[src/rtl/dm_bus_arbiter_pkg.sv]
// Shared encodings for the data-memory port arbiter.
// The DM window constant is also used by the M-stage address decode.
package dm_bus_arbiter_pkg;

    typedef enum logic [1:0] {
        ARB_IDLE = 2'd0,
        ARB_CPU  = 2'd1,
        ARB_DMA  = 2'd2
    } arb_state_e;

    localparam logic [31:0] DM_WINDOW = 32'h3000;
    localparam logic [3:0]  CNT_MAX   = 4'd15;

    function automatic logic [3:0] sat_inc(input logic [3:0] v);
        return (v == CNT_MAX) ? v : v + 4'd1;
    endfunction

endpackage

[src/rtl/dm_bus_arbiter.sv]
// Zero-latency arbiter for the single DM/bridge port: CPU M-stage vs DMA,
// with bounded DMA bursts, DMA starvation guard and DM-window check.
module dm_bus_arbiter
    import dm_bus_arbiter_pkg::*;
#(
    parameter int unsigned MAX_BURST    = 4,
    parameter int unsigned STARVE_LIMIT = 8,
    parameter logic [31:0] DMA_ADDR_LIM = DM_WINDOW
) (
    input  logic        clk,
    input  logic        reset,
    input  logic        cpu_req,
    input  logic        cpu_we,
    input  logic [31:0] cpu_addr,
    input  logic [31:0] cpu_wdata,
    input  logic [3:0]  cpu_be,
    output logic        cpu_gnt,
    output logic        cpu_stall,
    input  logic        dma_req,
    input  logic        dma_we,
    input  logic [31:0] dma_addr,
    input  logic [31:0] dma_wdata,
    input  logic [3:0]  dma_be,
    output logic        dma_gnt,
    output logic        dma_err,
    output logic [31:0] rdata,
    output logic        mem_en,
    output logic        mem_we,
    output logic [31:0] mem_addr,
    output logic [31:0] mem_wdata,
    output logic [3:0]  mem_be,
    input  logic [31:0] mem_rdata
);

    localparam logic [3:0] BURST_LIM  = 4'(MAX_BURST);
    localparam logic [3:0] STARVE_LIM = 4'(STARVE_LIMIT);

    arb_state_e state;
    logic [3:0] burst_cnt;
    logic [3:0] wait_cnt;

    logic locked;
    logic starved;
    logic dma_illegal;

    assign locked      = (state == ARB_DMA) && dma_req && (burst_cnt < BURST_LIM);
    assign starved     = (wait_cnt >= STARVE_LIM);
    assign dma_illegal = (dma_addr >= DMA_ADDR_LIM);

    assign cpu_stall = cpu_req & ~cpu_gnt;
    assign rdata     = mem_rdata;

    // Reset low suppresses every grant so nothing reaches memory.
    always_comb begin
        cpu_gnt   = 1'b0;
        dma_gnt   = 1'b0;
        mem_en    = 1'b0;
        mem_we    = 1'b0;
        mem_addr  = '0;
        mem_wdata = '0;
        mem_be    = '0;
        if (reset) begin
            if (locked || (dma_req && (starved || !cpu_req))) begin
                dma_gnt = 1'b1;
            end else if (cpu_req) begin
                cpu_gnt = 1'b1;
            end
        end
        if (cpu_gnt) begin
            mem_en    = 1'b1;
            mem_we    = cpu_we;
            mem_addr  = cpu_addr;
            mem_wdata = cpu_wdata;
            mem_be    = cpu_be;
        end else if (dma_gnt && !dma_illegal) begin
            mem_en    = 1'b1;
            mem_we    = dma_we;
            mem_addr  = dma_addr;
            mem_wdata = dma_wdata;
            mem_be    = dma_be;
        end
    end

    always_ff @(posedge clk) begin
        if (!reset) begin
            state     <= ARB_IDLE;
            burst_cnt <= '0;
            wait_cnt  <= '0;
            dma_err   <= 1'b0;
        end else begin
            dma_err <= dma_gnt & dma_illegal;
            if (dma_gnt) begin
                burst_cnt <= (state == ARB_DMA) ? sat_inc(burst_cnt) : 4'd1;
                wait_cnt  <= '0;
            end else begin
                burst_cnt <= '0;
                if (dma_req) begin
                    wait_cnt <= sat_inc(wait_cnt);
                end
            end
            if (dma_gnt) begin
                state <= ARB_DMA;
            end else if (cpu_gnt) begin
                state <= ARB_CPU;
            end else begin
                state <= ARB_IDLE;
            end
        end
    end

endmodule

[config.mk]
export PLATFORM = asap7
export DESIGN_NAME = dm_bus_arbiter
export DESIGN_NICKNAME = d
export VERILOG_FILES = /design/src/rtl/dm_bus_arbiter_pkg.sv /design/src/rtl/dm_bus_arbiter.sv
export SDC_FILE = /design/constraint.sdc
export NUM_CORES = 1
export LEC_CHECK = 0
export ABC_AREA = 1
export ABC_CLOCK_PERIOD_IN_PS = 505
export BUFFER_PORTS_ARGS = -buffer_cell BUFx2_ASAP7_75t_R
export CAP_MARGIN = 20
export CORE_ASPECT_RATIO = 1.4
export CORE_UTILIZATION = 40
export CORNER = BC
export CTS_BUF_LIST = BUFx16f_ASAP7_75t_R
export CTS_CLUSTER_DIAMETER = 5
export DETAILED_ROUTE_END_ITERATION = 16
export GPL_TIMING_DRIVEN = 0
export MAX_ROUTING_LAYER = M5
export PLACE_DENSITY_LB_ADDON = 0.25
export SLEW_MARGIN = 10
export SYNTH_ARGS = -nofsm -noshare
export SYNTH_HDL_FRONTEND = slang
export SYNTH_SLANG_ARGS = --single-unit
[constraint.sdc]
# times in ps, capacitances in fF
create_clock -name clk -period 505 [get_ports clk]
set_clock_uncertainty 20 [all_clocks]
set_input_delay 75.75 -clock clk [delete_from_list [all_inputs] [get_ports clk]]
set_output_delay 75.75 -clock clk [all_outputs]
set_load 2 [all_outputs]
==> results.py <==
metrics = {
    "outcome": {
        "status": "finished, final reports clean",
    },
    "timing": {
        "fmax_mhz": 2923,
        "min_period_over_period": 0.6775,
        "slew-limit-headroom": 0.8573,
        "final_max_slew_viol_count": 0,
        "setup_tns_ps": 0,
        "fin_ws_ps": 162.9,
        "hold_violations": 0,
        "tightest_slew_ps": 45.67,
        "finalCriticalPeriod_ps": 342.1,
        "finalSetupViolations": 0,
        "rsz0062_at_grt": "false",
    },
    "global_route": {
        "grt_pass1_wl_um": 1861,
        "grt_max_degree": 11,
        "grt_pass1_vias": 4322,
        "gr-total-overflow": 0,
        "grtUsageTotal": 0.1273,
    },
    "yosys": {
        "syn-cell-area_um2": 39.12,
        "yosysSeqAreaShare": 0.08200,
        "ys_types": 19,
        "synth_top_area_share": 0.3332,
        "synth_cells": 449,
        "ys_seq_elements": 11,
        "yosysWarnings": 1,
        "yosysTopAreaCell": "NOR2x1",
        "synth_nets": 623,
        "avgSynthCellArea_um2": 0.08712,
        "synth.area.top_cells": "NOR2x1 (33%), AOI21x1 (15%), INVx1 (12%)",
    },
    "floorplan": {
        "core_region_area_um2": 96.55,
        "rows": 43,
        "dieHeight_um": 13.70,
        "io_pins": 280,
        "dieWidth_um": 10.36,
        "die_area_um2": 141.9,
        "initial_core_util": 0.4052,
    },
    "setup_path": {
        "worst_ep_required_time_ps": 409,
        "crit_type": "input port to output pin",
        "path_buf_inv": 5,
        "cp-end-kind": "output pin",
        "cp_num_cells": 10,
        "critPathTopFamily": "buffers and inverters",
        "crit_path_max_incr_delay_ps": 23,
        "cpMaxStageDelayCell": "BUFx6f",
        "worstRegToRegCells": 8,
        "r2r_setup_slack_ps": 305,
        "start_kind": "input port",
        "path_cells": "BUFx2 -> NAND2x1 -> AOI21x1 -> OAI21x1 -> INVx2 -> AOI21x1 -> BUFx6f -> BUFx6f -> NOR2x2 -> BUFx2",
        "crit_arrival_ps": 246,
        "crit_fanout": 10,
    },
    "clock_tree": {
        "numCtsBuffers": 3,
        "path_clk_slew_ps": 6,
        "clockRootBuffer": "BUFx16f",
        "cts_resized": 0,
        "htreeDepth": 1,
        "tritoncts": "done",
        "cts_setup_buffers": 0,
        "clkSinkCount": 11,
        "insertion_delay_ps": 27,
        "postCtsHoldBufs": 0,
        "clk_path_buf_depth": 2,
    },
    "drt": {
        "wl_m4_um": 130,
        "drc": 0,
        "wl_m3_um": 483,
        "wirelength_m2_um": 413,
        "avgViaCountPerCell": 5.230,
        "first_iter_violations": 48,
        "drt-wirelength-per-cell_um": 1.473,
        "antenna_left": 0,
        "vias": 4111,
        "first_pass_iters": 3,
        "finalWirelength_um": 1158,
    },
    "min_path": {
        "hold_path_depth": 2,
        "hold_path.class": "register to register",
    },
    "placed_design": {
        "gp_congestion": 0.6348,
        "detailed_place_hpwl_um": 1054,
        "dpl_worst_slack_ps": 158.8,
        "io_buffer_count": 247,
    },
    "layout": {
        "layout-drive-gt1-share": 0.4700,
        "antennaDiodeCount": 0,
        "nNetsFinal": 875,
        "area_growth_pct": 55.01,
    },
    "flow_run": {
        "cap_violations": 0,
    },
    "power": {
        "peakVddDrop_v": 0.001967,
        "p_per_area_mw_per_mm2": 3826,
        "leakage_nw": 33.89,
    },
}
==> flip-flops by register name, summed over array words and instances (netlist names) <==
| signal | flops |
|---|---|
| state | 2 |
| burst_cnt | 4 |
| wait_cnt | 4 |
| dma_err | 1 |
==> power by group <==
group / internal (W) / switching [W] / leakage, nW
clock network: 0.0000544 / 0.0000158 / 0.995
logic: 0.0000600 / 0.0000663 / 31.1
registers: 0.0000345 / 0.000000914 / 1.80
total: 0.000149 / 0.0000830 / 33.9
==> kinds of logic (layout without fill, tap and decap cells) <==
family                    after synthesis  in the layout  synth area share
xor gates and xnor gates                4              4           0.01640
and+or+nand+nor                       204            204            0.4711
AOI/OAI and AO/OA                      63             63            0.1905
buffers and inverters                 167            418            0.2400
DFF                                    11             11           0.08200
==> tightest hold or removal path, delay by kind of cell, from the launching register on <==
family,cells,cell delay (ps)
AOI/OAI and AO/OA,1,7
DFF,1,41
and+or+nand+nor,1,11
==> area by class of cell <==
type | count | area (µm²)
clock buffers | 3 | 0.9623
inverters | 111 | 4.884
repair buffers | 247 | 18.01
well taps | 86 | 2.508
plain buffers | 56 | 4.505
fillers | 623 | 35.91
multi-input cells | 271 | 26.52
flip-flops and latches | 11 | 3.208
clock inverters | 1 | 0.04374
==> per-stage QoR <==
| step | utilization | cell area (µm²) | instances | total power (W) | hold WS (ps) |
|---|---|---|---|---|---|
| finish | 0.6281 | 60.64 | 786 | 0.0002320 | 30.03 |
| detailed placement | 0.6176 | 59.63 | 782 | 0.0001632 | 29.50 |
| CTS | 0.6281 | 60.64 | 786 | 0.0002337 | 29.97 |
| global placement | 0.6176 | 59.63 | 782 | 0.0001619 | 28.91 |
| floorplan | - | 39.12 | 449 | 0.0001163 | 28.01 |
| global route | 0.6281 | 60.64 | 786 | 0.0002399 | 32.07 |
==> cell usage after synthesis <==
cell type and n:
AND2x2 6, AND3x1 21, AO21x1 2, AOI211x1 3, AOI21x1 49, BUFx2 45
BUFx3 5, BUFx4 2, BUFx6f 4, DFFHQNx1 11, INVx1 109, INVx2 2
NAND2x1 18, NOR2x1 149, NOR2x2 10, OA21x2 1, OAI21x1 8, XNOR2x2 2
XOR2x2 2
==> final timing paths <==
kind,endpoint,from
min,burst_cnt[0],burst_cnt[0]
max reg2reg,wait_cnt[1],state[1]
max,mem_addr[3],cpu_req
min reg2reg,burst_cnt[0],burst_cnt[0]
==> placed cells by master, fill, tap and decap left out, types with 6 or more instances in the layout <==
master | synthesis | final
AND2x2 | 6 | 6
AND3x1 | 21 | 21
AOI21x1 | 49 | 49
BUFx2 | 45 | 292
DFFHQNx1 | 11 | 11
INVx1 | 109 | 110
NAND2x1 | 18 | 18
NOR2x1 | 149 | 149
NOR2x2 | 10 | 10
OAI21x1 | 8 | 8
==> metal layers <==
metal | share of wire | global-route usage | vias up
M4 | 0.11 | 0.03800 | 150
M5 | 0.11 | 0.06359 | 0
M7 | 0 | - | -
M1 | - | - | 1768
M2 | 0.36 | 0.1981 | 1855
M3 | 0.42 | 0.1821 | 338
M6 | 0 | - | 0
Power figures use the tool's default switching activity.
